## src/rtl/bcd_convert_seq.sv

```systemverilog
// -----------------------------------------------------------------------------
// bcd_convert_seq
//   Sequential binary-to-BCD converter (shift-and-add-3, one bit per clock).
//   Sits behind the timer state register and feeds packed BCD digits to the
//   7-segment display driver. The published result only changes on the DONE
//   edge, so the display never sees intermediate scratch values.
//
//   Parameters
//     WIDTH   binary input width (timer register width)
//     DIGITS  BCD digits produced; 10**DIGITS must exceed 2**WIDTH-1
//
//   Ports
//     clk        in   rising-edge clock
//     rst        in   asynchronous, active-high reset
//     i_start    in   conversion request, accepted only while o_busy=0
//     i_bin_in   in   binary value, sampled on an accepted start
//     o_busy     out  high while a conversion is in progress (SHIFT, DONE)
//     o_done     out  one-cycle pulse: o_bcd_out has just been updated
//     o_bcd_out  out  packed BCD, digit 0 (units) in [3:0]
//     o_blank    out  leading-zero mask, 1 = digit blank (BCD_BLANK_EN only)
//
//   Build option
//     BCD_BLANK_EN  when defined, adds o_blank, registered with o_bcd_out.
//                   blank[i]=1 iff digit i and all higher digits are 0 (i>=1);
//                   blank[0] is always 0 so the value 0 still shows one "0".
// -----------------------------------------------------------------------------
module bcd_convert_seq #(
   parameter int WIDTH  = 25,
   parameter int DIGITS = 8
) (
   input  logic                  clk,
   input  logic                  rst,
   input  logic                  i_start,
   input  logic [WIDTH-1:0]      i_bin_in,
   output logic                  o_busy,
   output logic                  o_done,
   output logic [4*DIGITS-1:0]   o_bcd_out
`ifdef BCD_BLANK_EN
   ,
   output logic [DIGITS-1:0]     o_blank
`endif
);

   localparam int CW = $clog2(WIDTH + 1);
   localparam int BW = 4 * DIGITS;

   typedef enum logic [1:0] {
      S_IDLE  = 2'd0,
      S_SHIFT = 2'd1,
      S_DONE  = 2'd2
   } state_t;

   state_t              r_state;
   state_t              w_next;
   logic [WIDTH-1:0]    r_shreg;
   logic [BW-1:0]       r_scratch;
   logic [BW-1:0]       w_adj;
   logic [BW+WIDTH-1:0] w_shifted;
   logic [CW-1:0]       r_count;
   logic [BW-1:0]       r_bcd;
   logic                r_done;

   // ---------------------------------------------------------------------------
   // FSM: state register
   // ---------------------------------------------------------------------------
   // NOTE: clocked state uses non-blocking (<=) so every register samples the
   // pre-edge values of the others, independent of block ordering.
   always_ff @(posedge clk or posedge rst) begin
      if (rst) r_state <= S_IDLE;
      else     r_state <= w_next;
   end

   // ---------------------------------------------------------------------------
   // FSM: next state
   // ---------------------------------------------------------------------------
   // NOTE: every always_comb output gets a default before the case, so no path
   // leaves it unassigned and no latch is inferred.
   always_comb begin
      w_next = r_state;
      case (r_state)
         S_IDLE:  if (i_start) w_next = S_SHIFT;
         // r_count counts remaining shifts; the edge that performs the last one
         // also moves to DONE.
         S_SHIFT: if (r_count == CW'(1)) w_next = S_DONE;
         S_DONE:  w_next = S_IDLE;
         default: w_next = S_IDLE;
      endcase
   end

   // ---------------------------------------------------------------------------
   // Add-3 correction: any digit >= 5 would become >= 10 after the doubling
   // shift, so it is pre-biased by 3 to carry correctly into the next digit.
   // ---------------------------------------------------------------------------
   always_comb begin
      w_adj = r_scratch;
      for (int d = 0; d < DIGITS; d++) begin
         if (r_scratch[4*d +: 4] >= 4'd5)
            w_adj[4*d +: 4] = r_scratch[4*d +: 4] + 4'd3;
      end
   end

   // {scratch, shreg} moves left as one register: the MSB of the latched binary
   // value enters the LSB of digit 0.
   assign w_shifted = {w_adj, r_shreg} << 1;

   // ---------------------------------------------------------------------------
   // Datapath
   // ---------------------------------------------------------------------------
   always_ff @(posedge clk or posedge rst) begin
      if (rst) begin
         r_shreg   <= '0;
         r_scratch <= '0;
         r_count   <= '0;
         r_bcd     <= '0;
         r_done    <= 1'b0;
      end else begin
         r_done <= (r_state == S_DONE);
         case (r_state)
            S_IDLE: begin
               if (i_start) begin
                  r_shreg   <= i_bin_in;
                  r_scratch <= '0;
                  r_count   <= CW'(WIDTH);
               end
            end
            S_SHIFT: begin
               r_scratch <= w_shifted[BW+WIDTH-1:WIDTH];
               r_shreg   <= w_shifted[WIDTH-1:0];
               r_count   <= r_count - CW'(1);
            end
            S_DONE:  r_bcd <= r_scratch;
            default: ;
         endcase
      end
   end

`ifdef BCD_BLANK_EN
   // ---------------------------------------------------------------------------
   // Leading-zero blanking, registered together with the result
   // ---------------------------------------------------------------------------
   logic [DIGITS-1:0] w_blank;
   logic [DIGITS-1:0] r_blank;

   always_comb begin
      logic v_zero_above;
      w_blank      = '0;
      v_zero_above = 1'b1;
      // Walk down from the top digit; stop short of digit 0 so it never blanks.
      for (int i = DIGITS - 1; i >= 1; i--) begin
         v_zero_above = v_zero_above & (r_scratch[4*i +: 4] == 4'd0);
         w_blank[i]   = v_zero_above;
      end
   end

   always_ff @(posedge clk or posedge rst) begin
      if (rst)                    r_blank <= '0;
      else if (r_state == S_DONE) r_blank <= w_blank;
   end

   assign o_blank = r_blank;
`endif

   assign o_busy    = (r_state != S_IDLE);
   assign o_done    = r_done;
   assign o_bcd_out = r_bcd;

endmodule
```

## config.mk

```make
export PLATFORM = ihp-sg13g2
export DESIGN_NAME = bcd_convert_seq
export DESIGN_NICKNAME = d
export VERILOG_FILES = /design/src/rtl/bcd_convert_seq.sv
export SDC_FILE = /design/constraint.sdc
export NUM_CORES = 1
export LEC_CHECK = 0
export BUFFER_PORTS_ARGS = -buffer_cell sg13g2_buf_2
export CAP_MARGIN = 20
export CORE_MARGIN = 20
export CORE_UTILIZATION = 40
export DETAILED_ROUTE_END_ITERATION = 16
export GPL_TIMING_DRIVEN = 1
export HOLD_SLACK_MARGIN = 0.1
export SLEW_MARGIN = 0
export SYNTH_ARGS = -nofsm -noshare
export SYNTH_HDL_FRONTEND = slang
export SYNTH_SLANG_ARGS = --single-unit
export TNS_END_PERCENT = 50
```

## constraint.sdc

```tcl
create_clock -name clk -period 3.8 [get_ports clk]
set_clock_uncertainty 0.2 [all_clocks]
set_input_delay 0.38 -clock clk [delete_from_list [all_inputs] [get_ports clk]]
set_output_delay 0.38 -clock clk [all_outputs]
set_load 0.05 [all_outputs]
```

## ihp-sg13g2_excerpts/config.mk

```make
# Some lines of ihp-sg13g2/config.mk
# The design's config.mk overrides what is set with ?=.
export DONT_USE_CELLS += \
sg13g2_lgcp_1 \
sg13g2_sighold \
sg13g2_slgcp_1 \
sg13g2_dfrbp_2
export CORE_MARGIN ?= 17.5
export PLACE_DENSITY ?= 0.65
export MIN_ROUTING_LAYER    ?= Metal2
export MAX_ROUTING_LAYER    ?= Metal5
```

## ihp-sg13g2_excerpts/tech.lef

```lef
# Some lines of ihp-sg13g2/lef/sg13g2_tech.lef
LAYER Metal1
  TYPE ROUTING ;
  DIRECTION HORIZONTAL ;
  PITCH 0.42 ;
  WIDTH 0.16 ;
END Metal1
LAYER Metal2
  TYPE ROUTING ;
  DIRECTION VERTICAL ;
  PITCH 0.48 ;
  WIDTH 0.20 ;
END Metal2
LAYER Metal3
  TYPE ROUTING ;
  DIRECTION HORIZONTAL ;
  PITCH 0.42 ;
  WIDTH 0.20 ;
END Metal3
LAYER Metal4
  TYPE ROUTING ;
  DIRECTION VERTICAL ;
  PITCH 0.48 ;
  WIDTH 0.20 ;
END Metal4
LAYER Metal5
  TYPE ROUTING ;
  DIRECTION HORIZONTAL ;
  PITCH 0.42 ;
  WIDTH 0.20 ;
END Metal5
# Some lines of ihp-sg13g2/lef/sg13g2_stdcell.lef
SITE CoreSite
  CLASS CORE ;
  SIZE 0.48 BY 3.78 ;
END CoreSite
```

## ihp-sg13g2_excerpts/setRC.tcl

```tcl
# Some lines of ihp-sg13g2/setRC.tcl
# Resistance in kohm and capacitance in pF, per um of wire. Final timing uses extracted values instead.
set_layer_rc -layer Metal2 -resistance 2.53519E-03 -capacitance 1.69121E-04
set_layer_rc -layer Metal3 -resistance 1.54329E-03 -capacitance 1.82832E-04
set_layer_rc -layer Metal4 -resistance 6.31424E-04 -capacitance 1.66454E-04
set_layer_rc -layer Metal5 -resistance 6.84051E-04 -capacitance 8.57431E-05
set_wire_rc -signal -resistance 2.07259E-03 -capacitance 1.73072E-04
set_wire_rc -clock -resistance 2.48603E-03 -capacitance 1.44812E-04
```

## ihp-sg13g2_excerpts/cells.lib

```liberty
/* Parts of the Liberty data used for synthesis and timing (excerpt, values as in the source). It
   holds, for a selection of cell families, the type with the most total area after synthesis of run
   1. Some cells of the worst setup path after synthesis of run 1 are included. Delay tables are
   given for some arcs of that path. Other cells, attributes and tables are omitted. */
/* ihp-sg13g2/lib/sg13g2_stdcell_typ_1p20V_25C.lib */
library (sg13g2_stdcell_typ_1p20V_25C) {
  delay_model : table_lookup;
  capacitive_load_unit (1,pf);
  leakage_power_unit : "1pW";
  time_unit : "1ns";
  voltage_unit : "1V";
  nom_temperature : 25;
  nom_voltage : 1.2;
  operating_conditions (sg13g2_stdcell_typ_1p20V_25C) {
    process : 1;
    temperature : 25;
    voltage : 1.2;
  }
  lu_table_template (TIMING_DELAY_7x7ds1) {
    variable_1 : input_net_transition;
    variable_2 : total_output_net_capacitance;
  }
  cell (sg13g2_a22oi_1) {
    area : 10.8486;
    cell_leakage_power : 138.865;
    pin (Y) {
      direction : "output";
      function : "!((A1*A2)+(B1*B2))";
    }
    pin (A1) {
      direction : "input";
      capacitance : 0.00310361;
    }
    pin (A2) {
      direction : "input";
      capacitance : 0.00309569;
    }
    pin (B1) {
      direction : "input";
      capacitance : 0.00303787;
    }
    pin (B2) {
      direction : "input";
      capacitance : 0.00301539;
    }
  }
  cell (sg13g2_buf_2) {
    area : 9.072;
    pin (X) {
      direction : "output";
      function : "A";
      timing () {
        related_pin : "A";
        timing_sense : positive_unate;
        timing_type : combinational;
        cell_rise (TIMING_DELAY_7x7ds1) {
          index_1 ("0.0186, 0.0966, 0.174, 0.3294, 0.6408, 1.263, 2.5074");
          index_2 ("0.001, 0.0468, 0.078, 0.1296, 0.216, 0.36, 0.6");
          values ( \
            "0.0560683, 0.126202, 0.169967, 0.241918, 0.362315, 0.562233, 0.895548", \
            "0.0935084, 0.164723, 0.20844, 0.280341, 0.400506, 0.601202, 0.934418", \
            "0.117733, 0.190429, 0.234213, 0.306203, 0.42641, 0.626761, 0.960431", \
            "0.152792, 0.229717, 0.272788, 0.344359, 0.46425, 0.664215, 0.997503", \
            "0.200937, 0.287749, 0.330368, 0.401223, 0.520785, 0.719891, 1.05289", \
            "0.26609, 0.368462, 0.411913, 0.48229, 0.601108, 0.800279, 1.13212", \
            "0.354724, 0.48041, 0.528316, 0.600564, 0.719995, 0.917843, 1.24889" \
          );
        }
      }
    }
    pin (A) {
      direction : "input";
      capacitance : 0.00261926;
    }
  }
  cell (sg13g2_dfrbpq_1) {
    area : 48.9888;
    cell_leakage_power : 510.516;
    pin (Q) {
      direction : "output";
      function : "IQ";
      timing () {
        related_pin : "CLK";
        timing_sense : non_unate;
        timing_type : rising_edge;
        cell_rise (TIMING_DELAY_7x7ds1) {
          index_1 ("0.0186, 0.0966, 0.174, 0.3294, 0.6408, 1.263, 2.5074");
          index_2 ("0.001, 0.0234, 0.039, 0.0648, 0.108, 0.18, 0.3");
          values ( \
            "0.156312, 0.221556, 0.264872, 0.336742, 0.456284, 0.655461, 0.98727", \
            "0.193883, 0.259702, 0.303134, 0.374646, 0.494267, 0.693571, 1.02603", \
            "0.219552, 0.28525, 0.328671, 0.400172, 0.519756, 0.718981, 1.05283", \
            "0.258003, 0.323679, 0.367198, 0.438686, 0.558207, 0.75734, 1.0894", \
            "0.313349, 0.378983, 0.422406, 0.494019, 0.613563, 0.812697, 1.14462", \
            "0.389671, 0.455303, 0.498808, 0.570266, 0.689911, 0.889149, 1.22102", \
            "0.492522, 0.55849, 0.601935, 0.673454, 0.793027, 0.992345, 1.32417" \
          );
        }
      }
    }
    pin (CLK) {
      direction : "input";
      capacitance : 0.00276968;
    }
    pin (D) {
      direction : "input";
      capacitance : 0.00141962;
    }
    pin (RESET_B) {
      direction : "input";
      capacitance : 0.00508666;
    }
    ff (IQ,IQN) {
      clear : "RESET_B'";
      clocked_on : "CLK";
      next_state : "D";
    }
  }
  cell (sg13g2_mux2_1) {
    area : 18.144;
    cell_leakage_power : 246.339;
    pin (X) {
      direction : "output";
      function : "(!S*A0)+(S*A1)";
    }
    pin (A0) {
      direction : "input";
      capacitance : 0.00278055;
    }
    pin (A1) {
      direction : "input";
      capacitance : 0.00288461;
    }
    pin (S) {
      direction : "input";
      capacitance : 0.00505031;
    }
  }
  cell (sg13g2_o21ai_1) {
    area : 9.072;
    cell_leakage_power : 126.64;
    pin (Y) {
      direction : "output";
      function : "!((A1+A2)*B1)";
    }
    pin (A1) {
      direction : "input";
      capacitance : 0.00337155;
    }
    pin (A2) {
      direction : "input";
      capacitance : 0.0033406;
    }
    pin (B1) {
      direction : "input";
      capacitance : 0.00320963;
    }
  }
  cell (sg13g2_or2_1) {
    area : 9.072;
    pin (X) {
      direction : "output";
      function : "(A+B)";
      timing () {
        related_pin : "B";
        timing_sense : positive_unate;
        timing_type : combinational;
        cell_rise (TIMING_DELAY_7x7ds1) {
          index_1 ("0.0186, 0.0966, 0.174, 0.3294, 0.6408, 1.263, 2.5074");
          index_2 ("0.001, 0.0234, 0.039, 0.0648, 0.108, 0.18, 0.3");
          values ( \
            "0.0521907, 0.117816, 0.161141, 0.232647, 0.352077, 0.551049, 0.882594", \
            "0.0863646, 0.152687, 0.196159, 0.267878, 0.387377, 0.586647, 0.917926", \
            "0.107793, 0.174958, 0.218268, 0.289655, 0.40913, 0.608383, 0.940146", \
            "0.137422, 0.208057, 0.251153, 0.322367, 0.44155, 0.640166, 0.97187", \
            "0.17784, 0.256269, 0.299015, 0.369789, 0.488455, 0.687615, 1.01918", \
            "0.228646, 0.320902, 0.363674, 0.434384, 0.553135, 0.751489, 1.08225", \
            "0.29044, 0.405485, 0.452266, 0.524548, 0.644337, 0.84397, 1.17449" \
          );
        }
      }
    }
    pin (A) {
      direction : "input";
      capacitance : 0.00246875;
    }
    pin (B) {
      direction : "input";
      capacitance : 0.00229712;
    }
  }
}
```

### Use of the excerpt's cells after synthesis of run 1

Cells by type:

| cell type | count | area (µm²) |
|---|---|---|
| dfrbpq_1 | 97 | 4751.9 |
| o21ai_1 | 84 | 762.0 |
| a22oi_1 | 50 | 542.4 |
| mux2_1 | 19 | 344.7 |
| buf_2 | 14 | 127.0 |
| or2_1 | 10 | 90.7 |
| other types (22) | 193 | 2044.8 |
| all cells | 467 | 8663.7 |

### Slew, load and delay along the worst setup path after synthesis of run 1

Ideal clock, no wire load.

| launch | value |
|---|---|
| kind | register -> output |
| clock arrival at the launching flip-flop | 0.0000 ns |

Arc by arc:

| cell type | arc | edges | input slew (ns) | fanout | load capacitance (pF) | arc delay (ns) |
|---|---|---|---|---|---|---|
| dfrbpq_1 | CLK -> Q | rise -> rise | 0.0000 | 5 | 0.0140 | 0.1852 |
| buf_2 | A -> X | rise -> rise | 0.0672 | 10 | 0.0294 | 0.1233 |
| buf_8 | A -> X | rise -> rise | 0.0713 | 10 | 0.0437 | 0.0983 |
| buf_4 | A -> X | rise -> rise | 0.0371 | 10 | 0.0305 | 0.1049 |
| or2_1 | B -> X | rise -> rise | 0.0477 | 1 | 0.0500 | 0.2047 |

| end of the path | value |
|---|---|
| arrival time | 0.7165 ns |
| required time | 3.2200 ns |
| slack | 2.5035 ns |

==> impl_metrics.csv, run 1 <==
group,metric,value,unit
pwr,comb_power_share,27.5,%
timing,rsz0062_at_grt,"no",
detailed_routing,first_pass_iters,4,
timing,drv_slew,0,
die,die_h,187.2,µm
detailed_routing,wl_per_cell,25.71,µm
timing,drv_fanout,1,
worst_setup_path,critical_path_required,3.22,ns
final_layout,layout_commonest_cell,"dfrbpq_1",
worst_hold_path,holdCritPathClass,"flop to flop",
die,pin_count,62,
final_layout,final_cell_mix,"dfrbpq_1 (97), o21ai_1 (84), buf_2 (61)",
global_routing,antenna_found_initial,0,
placement,hpwl,11410,µm
placement,post-place-ws,1.933,ns
timing,fin_tns_setup,0,ns
outcome,violations,"fanout limit",
final_layout,drive_above_1_share,13.32,%
synth,seq_area_frac_synth,54.85,%
timing,finalCritPeriodShare,42.15,%
worst_setup_path,arrival,1.02,ns
pwr,pwr-share-clk,22.1,%
worst_setup_path,crit_fanout,8,
final_layout,area_growth,20.31,%
worst_setup_path,crit_slowest_cell,"dfrbpq_1",
worst_setup_path,slowest_delay,0.27,ns
synth,synth_cell_types,28,
cts,ctsResizeCount,0,
timing,hold_slack,0.09784,ns
global_routing,grt_pass1_vias,4028,
final_layout,final_cell_count_no_fill,608,
pwr,p_leak,742.1,nW
detailed_routing,viasPerCell,6.418,
final_layout,nNetsFinal,623,
detailed_routing,drt_iter0_markers,189,
detailed_routing,wirelength,15630,µm
pwr,worst_ir_drop_vdd,9.223,mV
synth,synth_mux_area_share,3.979,%
final_layout,antenna_cells,0,
synth,synth-xor-area-share,1.173,%
synth,yosysWarnings,1,
timing,fmax,624.3,MHz
worst_hold_path,hp-start,"r_shreg[23]",
synth,synth_compound_area_share,19.35,%
cts,cts-buffers-inserted,17,
die,dieArea,35040,µm²
worst_setup_path,start_kind,"flop",
synth,ys_ff_latch,97,
worst_setup_path,crit_buf_inv,2,
die,floorplan.initialDensity,41.07,%
synth,synth_area,8666,µm²
die,core.rowCount,38,
synth,netlist.area_leader.share,54.85,%
synth,synth_comb_area_leader,"compound AO/OA/AOI/OAI gates",
die,fp.dieW,187.2,µm
worst_setup_path,r2r_cells,5,
worst_setup_path,cp-end-kind,"output pin",
synth,synth.largest_area_cell,"dfrbpq_1",
cts,clk_latency,0.30,ns
placement,io_buffers,61,
pwr,p_seq_share,50.4,%
final_layout,utilization,49.42,%
cts,cts_root_buf,"buf_8",
flow_run,drv_cap,0,
synth,synth_simple_gate_area_share,12.02,%
worst_hold_path,holdPathEnd,"r_shreg[23]",
synth,ys.flop_type,"dfrbpq_1",
worst_setup_path,rrSetupSlack,2.22,ns
synth,ys_top_cells_by_area,"dfrbpq_1 (55%), o21ai_1 (8.8%), a22oi_1 (6.3%), mux2_1 (4.0%), nand3_1 (3.1%)",
worst_setup_path,crit_chain,"buf_1, or2_1, buf_2",
pwr,intPower,3.080,mW
worst_setup_path,crit_start,"r_state[1]",
outcome,status,"finished, violations left",
worst_hold_path,worstHoldPathCells,2,
synth,synth_fp_nets,495,
global_routing,grt_start_max_net_pins,17,
cts,path_clk_slew,0.03,ns
pwr,sw_frac_of_total,28.50,%
pwr,switchingPower,1.228,mW
worst_setup_path,r2r-end,"r_scratch[18]",
detailed_routing,vias,3902,
worst_setup_path,worst-setup-path-type,"flop to output pin",
global_routing,grt_overflow,0,
cts,h-tree-depth,4,
timing,period_minus_slack,1.602,ns
timing,worst_slack,2.198,ns
worst_setup_path,worstReg2RegStart,"r_state[1]",
cts,cts_max_path_buffers,2,
worst_setup_path,worst_path_dominant_cell_family,"buffers and inverters",
cts,cts_tree,"built",
global_routing,grt_pass1_wl,24880,µm
die,core-area,21100,µm²
timing,hold_viol,0,
detailed_routing,ant_nets,0,
detailed_routing,drc_errors,0,
timing,worstMarginPinSlew,0.3703,ns
cts,cts_sinks,97,
synth,syn_area_per_cell,18.56,µm²
synth,synth_cells,467,
timing,finalSetupViolCount,0,
placement,gp_congestion,0.5239,
timing,maxSlewHeadroom,85.23,%
global_routing,grt_usage,6.102,%
pwr,powerDensity,413.3,nW/µm²
placement,dp_cells,540,
die,tap_cells,0,
[power groups by stage]
stage | combinational, mW | sequential [mW] | clock [mW]
floorplan | 0.795 | 2.27 | 0
global placement | 1.09 | 2.17 | 0
detailed placement | 1.12 | 2.19 | 0
CTS | 1.19 | 2.17 | 0.973
global route | 1.30 | 2.21 | 1.01
finish | 1.18 | 2.17 | 0.953
[cell usage after synthesis (2+ instances only)]
master / n
a21o_1: 18
nand2_1: 26
a21oi_1: 3
and2_1: 3
buf_1: 10
or2_1: 10
nor2_1: 16
or4_1: 8
buf_4: 10
mux2_1: 19
o21ai_1: 84
dfrbpq_1: 97
buf_2: 14
inv_1: 21
nor4_1: 2
nor2b_1: 5
xnor2_1: 7
a22oi_1: 50
nand3_1: 30
nand2b_1: 2
buf_8: 10
nor3_1: 2
nand3b_1: 8
a221oi_1: 8
[per-layer routing]
| metal | GRT usage, % | vias up | wire [µm] |
|---|---|---|---|
| Metal5 | 0 | - | 0 |
| Metal4 | 0.01297 | 0 | 386 |
| Metal3 | 10.11 | 89 | 7320 |
| Metal2 | 14.78 | 1782 | 7925 |
| Metal1 | - | 2031 | - |
[flip-flops by register name (all words and copies together), names as in the netlist]
register,cells
o_bcd_out,32
r_scratch,32
r_shreg,25
r_count,5
r_state,2
o_done,1
[cells by family after synthesis]
kind of cell / count (synthesis)
compound gates: 163
xor+xnor: 7
flops: 97
buf+inv: 67
simple gates: 114
mux: 19
[worst max path at each step]
stage / depth (start not counted) / slack [ns] / endpoint
CTS: 3 / 2.17 / o_busy
global route: 5 / 2.11 / r_scratch[18]
detailed placement: 6 / 1.93 / o_bcd_out[22]
floorplan: 1 / 1.34 / o_bcd_out[0]
global placement: 6 / 1.98 / o_bcd_out[20]
finish: 3 / 2.20 / o_busy
[per-stage QoR]
step                instance area, µm²  power, mW
CTS                              10430      4.336
global route                     10430      4.516
detailed placement                9007      3.305
finish                           10430      4.309
floorplan                         8666      3.070
global placement                  9007      3.266
[worst reg2reg max path, stage delays in order (launching register included)]
cell,delay (ns)
dfrbpq_1,0.25
nor2b_1,0.33
buf_1,0.25
buf_1,0.24
nand3_1,0.14
nand3_1,0.05
[layout make-up]
type                       instances  area [µm²]
fill                            1189       10670
sequential                        97        4752
multi-input combinational        303        3166
timing repair buffer             154        1555
clock buffer                      17       749.3
inverter                          22       121.6
clock inverter                    15       81.65
[what timing repair did]
item	4_1_cts	5_1_grt
hold buffers	36	0
setup buffers	0	0
endpoints found under the hold margin	36	0
endpoints found under the setup margin	0	0
Power figures use the tool's default switching activity.
==> run 2, diff against run 1 <==
ABC_AREA = 1   (was unset)
clock period = 1.47 ns   (was 3.8 ns; I/O delays follow)
==> run 2 against run 1 <==
  * First-iteration DRC count shrank 12%
  * Via count is 8.3% lower
  * Worst setup slack lost 2.1 ns
  * Critical endpoint is now r_shreg[13]
  * Combinational power rose by 140%
  * Count of clock-buffer cells in the layout is the same
  * Die area is 5.7% lower
  * Final area decreased by 2.8%
  * The run still ends with fanout limit unresolved
  * Non-clock buffer count is 7 lower
  * Synthesized cell count up 3.4%
==> impl_metrics.csv, run 2 <==
group,metric,value,unit
synth,synth.largest_area_cell,"dfrbpq_1",
detailed_routing,vias,3580,
pwr,powerDensity,1068,nW/µm²
placement,post-place-ws,0.2189,ns
cts,path_clk_slew,0.03,ns
synth,yosysMostFrequentCell,"dfrbpq_1",
synth,ys_top_cells_by_area,"dfrbpq_1 (59%), nand2_1 (7.9%), nor2_1 (4.6%), o21ai_1 (4.2%), inv_1 (4.1%)",
timing,worstMarginPinSlew,0.2493,ns
timing,maxSlewHeadroom,90.06,%
worst_hold_path,holdCritPathClass,"flop to flop",
die,die_h,181.8,µm
die,fp.dieW,181.8,µm
worst_hold_path,holdPathEnd,"o_bcd_out[11]",
worst_setup_path,crit_fanout,8,
detailed_routing,wirelength,14210,µm
timing,finalCritPeriodShare,91.22,%
pwr,p_seq_share,50.5,%
global_routing,grt_start_max_net_pins,17,
global_routing,grt_pass1_vias,3813,
global_routing,antenna_found_initial,0,
final_layout,area_growth,26.07,%
die,tap_cells,0,
final_layout,nNetsFinal,655,
final_layout,final_cell_count_no_fill,640,
worst_setup_path,slowest_delay,0.37,ns
timing,fmax,745.7,MHz
final_layout,final_cell_mix,"dfrbpq_1 (97), nand2_1 (88), inv_1 (75)",
pwr,pwr-share-clk,22.8,%
synth,ys.flop_type,"dfrbpq_1",
worst_setup_path,rrSetupSlack,0.15,ns
flow_run,drv_cap,0,
global_routing,grt_pass1_wl,23360,µm
cts,cts_sinks,97,
pwr,sw_frac_of_total,28.06,%
worst_setup_path,crit_slowest_cell,"dlygate4sd3_1",
timing,worst_slack,0.1291,ns
pwr,p_leak,642.9,nW
cts,h-tree-depth,4,
synth,netlist.area_leader.share,59.11,%
final_layout,multi_input_area,2609,µm²
cts,clk_latency,0.30,ns
cts,ctsResizeCount,0,
die,core.rowCount,36,
synth,synth_fp_nets,511,
final_layout,nFillCells,1074,
synth,yosysWarnings,1,
placement,gp_congestion,0.5101,
worst_setup_path,crit_chain,"dlygate4sd3_1, buf_2, inv_1, nor2_2, inv_4, nor2_1, dlygate4sd3_1, a221oi_1",
detailed_routing,viasPerCell,5.594,
detailed_routing,wl_per_cell,22.21,µm
cts,cts_root_buf,"buf_8",
die,core-area,19270,µm²
cts,cts_tree,"built",
global_routing,grt_usage,6.014,%
timing,fin_tns_setup,0,ns
synth,synth_area,8040,µm²
synth,ys_ff_latch,97,
global_routing,grt_overflow,0,
worst_setup_path,worst-setup-path-type,"input port to flop",
pwr,comb_power_share,26.7,%
pwr,intPower,7.785,mW
timing,hold_slack,0.1006,ns
timing,drv_slew,0,
synth,synth_cell_types,24,
worst_setup_path,start_kind,"input port",
worst_hold_path,hp-start,"o_bcd_out[11]",
synth,syn_area_per_cell,16.65,µm²
timing,period_minus_slack,1.341,ns
timing,finalSetupViolCount,0,
worst_setup_path,critical_path_required,1.43,ns
timing,drv_fanout,1,
final_layout,antenna_cells,0,
worst_setup_path,crit_start,"i_start",
worst_setup_path,r2r_cells,7,
cts,postCtsSetupBuffers,0,
worst_setup_path,crit_buf_inv,5,
timing,rsz0062_at_grt,"no",
synth,synth_cells,483,
die,pin_count,62,
placement,hpwl,10510,µm
worst_setup_path,worst_path_most_repeated_cell,"dlygate4sd3_1",
final_layout,regArea,4752,µm²
worst_setup_path,arrival,1.30,ns
pwr,worst_ir_drop_vdd,9.684,mV
detailed_routing,ant_nets,0,
timing,hold_viol,0,
worst_setup_path,r2r-end,"r_shreg[13]",
worst_setup_path,cp-end-kind,"flop",
cts,cts_max_path_buffers,2,
detailed_routing,first_pass_iters,4,
pwr,switchingPower,3.037,mW
synth,seq_area_frac_synth,59.11,%
detailed_routing,drt_iter0_markers,166,
worst_hold_path,worstHoldPathCells,2,
placement,dp_cells,574,
outcome,status,"finished, violations left",
final_layout,utilization,52.60,%
worst_setup_path,worst_path_dominant_cell_family,"buffers and inverters",
worst_setup_path,worstReg2RegStart,"r_state[1]",
detailed_routing,drc_errors,0,
final_layout,layout_commonest_cell,"dfrbpq_1",
synth,netlist_top_cells_count,"dfrbpq_1 (97), nand2_1 (88), inv_1 (61)",
placement,io_buffers,61,
die,floorplan.initialDensity,41.72,%
outcome,violations,"fanout limit",
die,dieArea,33040,µm²
cts,cts-buffers-inserted,17,
final_layout,drive_above_1_share,18.91,%
## run 2: cell types whose count changed after synthesis, sizes merged, moves of 32 or more
cell | before | now
nand2 | 26 | 96
a22oi | 50 | 0
inv | 22 | 72
o21ai | 84 | 37
nor2 | 17 | 61
a21oi | 3 | 35
## run 2: worst max path at each step
stage,to,slack [ns],cells after the start
after floorplan,o_bcd_out[0],0.07,1
after global routing,r_scratch[5],0.01,7
after detailed placement,r_scratch[9],0.22,6
final,r_shreg[13],0.13,8
after global placement,r_shreg[17],0.26,5
after CTS,r_shreg[13],0.13,8
## run 2: kinds of logic (layout without fill, tap and decap cells)
| group | Yosys count | in the layout | share of synthesized area (%) |
|---|---|---|---|
| XOR/XNOR | 8 | 8 | 1.444 |
| AND/OR/NAND/NOR | 189 | 189 | 18.75 |
| buffers and inverters | 94 | 251 | 8.441 |
| flip-flops | 97 | 97 | 59.11 |
| AO/OA/AOI/OAI | 95 | 95 | 12.25 |
## run 2: per-stage QoR
stage | area [µm²] | power (mW)
2_1_floorplan | 8041 | 7.574
3_3_place_gp | 8749 | 8.231
3_5_place_dp | 8749 | 8.320
4_1_cts | 10140 | 10.90
5_1_grt | 10140 | 11.41
6_report | 10140 | 10.82
## run 2: metal layers
| layer | track usage (%) | part of all wire (%) | up-vias | wire (µm) |
|---|---|---|---|---|
| Metal4 | 0 | 0.72 | 0 | 102 |
| Metal1 | - | - | 1948 | - |
| Metal2 | 15.20 | 56 | 1612 | 7904 |
| Metal3 | 9.501 | 44 | 20 | 6206 |
| Metal5 | 0 | 0 | - | 0 |
## run 2: area by class of cell
cell class | instances | share of cell area, %
multi-input combinational | 292 | 25.74
clock inverter | 15 | 0.8056
inverter | 72 | 4.153
sequential | 97 | 46.89
timing repair buffer | 147 | 15.02
clock buffer | 17 | 7.394
## run 2: power by group through the flow
stage | combinational, mW | sequential, mW | clock [mW]
final | 2.89 | 5.46 | 2.47
after global routing | 3.26 | 5.54 | 2.61
after CTS | 2.92 | 5.47 | 2.51
after detailed placement | 2.82 | 5.50 | 0
after global placement | 2.76 | 5.47 | 0
after floorplan | 1.69 | 5.89 | 0
## run 2: repair_timing
action / in CTS / in global routing
endpoints found under the setup margin: 0 / 0
endpoints found under the hold margin: 38 / 0
hold buffers: 34 / 0
## run 2: tightest hold or removal path, stage by stage, from the launching register on
cell,delay [ns]
dfrbpq_1,0.18
nor2_1,0.06
a21oi_1,0.03
==> run 3, diff against run 2 <==
CORE_UTILIZATION = 52   (was 40)
PLACE_DENSITY = 0.89   (was unset)
==> run 3 against run 2 <==
  * The run still ends with fanout limit unresolved
  * Power shrank 8.0%
  * Die area fell by 18%
  * Critical path depth down 1
  * Clock power decreased by 38%
  * Via count increased by 3.9%
  * Cell count is 0.16% higher
==> impl_metrics.csv, run 3 (synthesized netlist as in run 2, its figures left out) <==
group,metric,value,unit
final_layout,nNetsFinal,656,
placement,io_buffers,61,
final_layout,layout_commonest_cell,"dfrbpq_1",
pwr,sw_frac_of_total,29.78,%
worst_setup_path,critical_path_required,1.47,ns
final_layout,final_cell_mix,"dfrbpq_1 (97), nand2_1 (88), inv_1 (75)",
worst_setup_path,rrSetupSlack,0.15,ns
timing,maxSlewHeadroom,90.55,%
die,tap_cells,0,
final_layout,regArea,4752,µm²
timing,drv_slew,0,
worst_setup_path,cp-end-kind,"flop",
cts,cts_root_buf,"buf_4",
pwr,intPower,6.990,mW
die,fp.dieW,164.3,µm
die,floorplan.initialDensity,53.67,%
cts,path_clk_slew,0.04,ns
die,pin_count,62,
detailed_routing,wl_metal2,7974,µm
global_routing,grt_start_max_net_pins,17,
worst_setup_path,worst-setup-path-type,"flop to flop",
worst_setup_path,slowest_delay,0.38,ns
timing,worstMarginPinSlew,0.2370,ns
timing,hold_viol,0,
final_layout,utilization,65.49,%
outcome,violations,"fanout limit",
worst_hold_path,holdCritPathClass,"flop to flop",
die,core-area,14980,µm²
worst_setup_path,start_kind,"flop",
detailed_routing,route.metal4.wl,604,µm
global_routing,grt_pass1_vias,3673,
timing,finalCritPeriodShare,90.12,%
detailed_routing,wirelength,14230,µm
worst_setup_path,crit_slowest_cell,"dlygate4sd3_1",
cts,h-tree-depth,4,
worst_setup_path,worst_path_dominant_cell_family,"buffers and inverters",
global_routing,antenna_found_initial,0,
detailed_routing,drc_errors,0,
global_routing,grt_use_metal4,0.1363,%
cts,postCtsHoldBufs,32,
cts,cts_tree,"built",
pwr,pwr-share-clk,15.2,%
detailed_routing,ant_nets,0,
cts,cts-buffers-inserted,17,
cts,cts_sinks,97,
global_routing,grt_overflow,0,
global_routing,grt_usage,7.430,%
worst_setup_path,crit_fanout,5,
pwr,finalPower,9.955,mW
final_layout,antenna_cells,0,
die,dieArea,27010,µm²
flow_run,drv_cap,0,
global_routing,use_metal3,10.24,%
cts,ctsResizeCount,0,
timing,finalSetupViolCount,0,
placement,hpwl,10640,µm
die,die_h,164.3,µm
global_routing,busiest_layer,"Metal2",
final_layout,area_growth,22.03,%
timing,rsz0062_at_grt,"no",
detailed_routing,vias,3719,
final_layout,multi_input_area,2609,µm²
timing,period_minus_slack,1.325,ns
cts,clk_latency,0.34,ns
pwr,comb_power_share,29.8,%
placement,gp_congestion,0.5121,
final_layout,drive_above_1_share,18.88,%
worst_setup_path,crit_buf_inv,3,
outcome,status,"finished, violations left",
detailed_routing,drt_iter0_markers,227,
final_layout,nFillCells,687,
detailed_routing,viasPerCell,5.802,
pwr,p_seq_share,55.0,%
timing,drv_fanout,1,
worst_setup_path,arrival,1.33,ns
cts,cts_max_path_buffers,2,
global_routing,grt_pass1_wl,22890,µm
global_routing,use_metal2,20.60,%
pwr,powerDensity,1015,nW/µm²
detailed_routing,routed-wl-metal3,5645,µm
cts,postCtsSetupBuffers,0,
pwr,worst_ir_drop_vdd,18.82,mV
die,core.rowCount,32,
detailed_routing,first_pass_iters,4,
timing,fin_tns_setup,0,ns
pwr,switchingPower,2.964,mW
pwr,p_leak,399.7,nW
detailed_routing,wl_per_cell,22.19,µm
timing,fmax,754.9,MHz
worst_setup_path,crit_chain,"inv_2, nand2_2, nor2_2, inv_4, nor2_1, dlygate4sd3_1, a221oi_1",
-- run 3: worst register-to-register path: stages (launching register included) --
cell and delay (ns):
dfrbpq_1 0.20, inv_2 0.05, nand2_2 0.06, nor2_2 0.14, inv_4 0.07, nor2_1 0.07
dlygate4sd3_1 0.38, a221oi_1 0.04
-- run 3: layout make-up --
cell class | count | area share, %
Sequential cell | 97 | 48.44
Timing Repair Buffer | 148 | 15.85
Clock inverter | 15 | 0.8323
Clock buffer | 17 | 3.995
Multi-Input combinational cell | 292 | 26.60
Inverter | 72 | 4.291
-- run 3: power by group through the flow --
| stage | clock network [mW] | logic, mW | registers [mW] |
|---|---|---|---|
| CTS | 1.55 | 2.97 | 5.48 |
| global route | 1.65 | 3.29 | 5.55 |
| detailed placement | 0 | 2.87 | 5.52 |
| finish | 1.52 | 2.96 | 5.48 |
| floorplan | 0 | 1.69 | 5.89 |
| global placement | 0 | 2.72 | 5.47 |
-- run 3: path summary, 6_finish.rpt --
kind                       cells after the start       endpoint       start
max                                            7    r_shreg[13]  r_state[0]
min                                            1     r_count[2]  r_count[2]
max reg2reg                                    7    r_shreg[13]  r_state[0]
min reg2reg                                    1     r_count[2]  r_count[2]
max in group asynchronous                      5    r_shreg[15]         rst
min in group asynchronous                      3  o_bcd_out[26]         rst
-- run 3: metal layers --
metal   part of all wire, %  up-vias
Metal5                    0        -
Metal4                  4.2        2
Metal3                   40      114
Metal2                   56     1664
Metal1                    -     1939
-- run 3: through the flow --
step	std cells	setup WS, ns	instance area [µm²]	hold slack (ns)
after floorplan	483	0.06748	8041	0.04639
after global placement	577	0.2866	8814	0.08213
after detailed placement	577	0.2407	8814	0.08077
after CTS	641	0.1808	9810	0.1001
after global routing	641	0.08838	9810	0.1184
final	641	0.1453	9810	0.1006
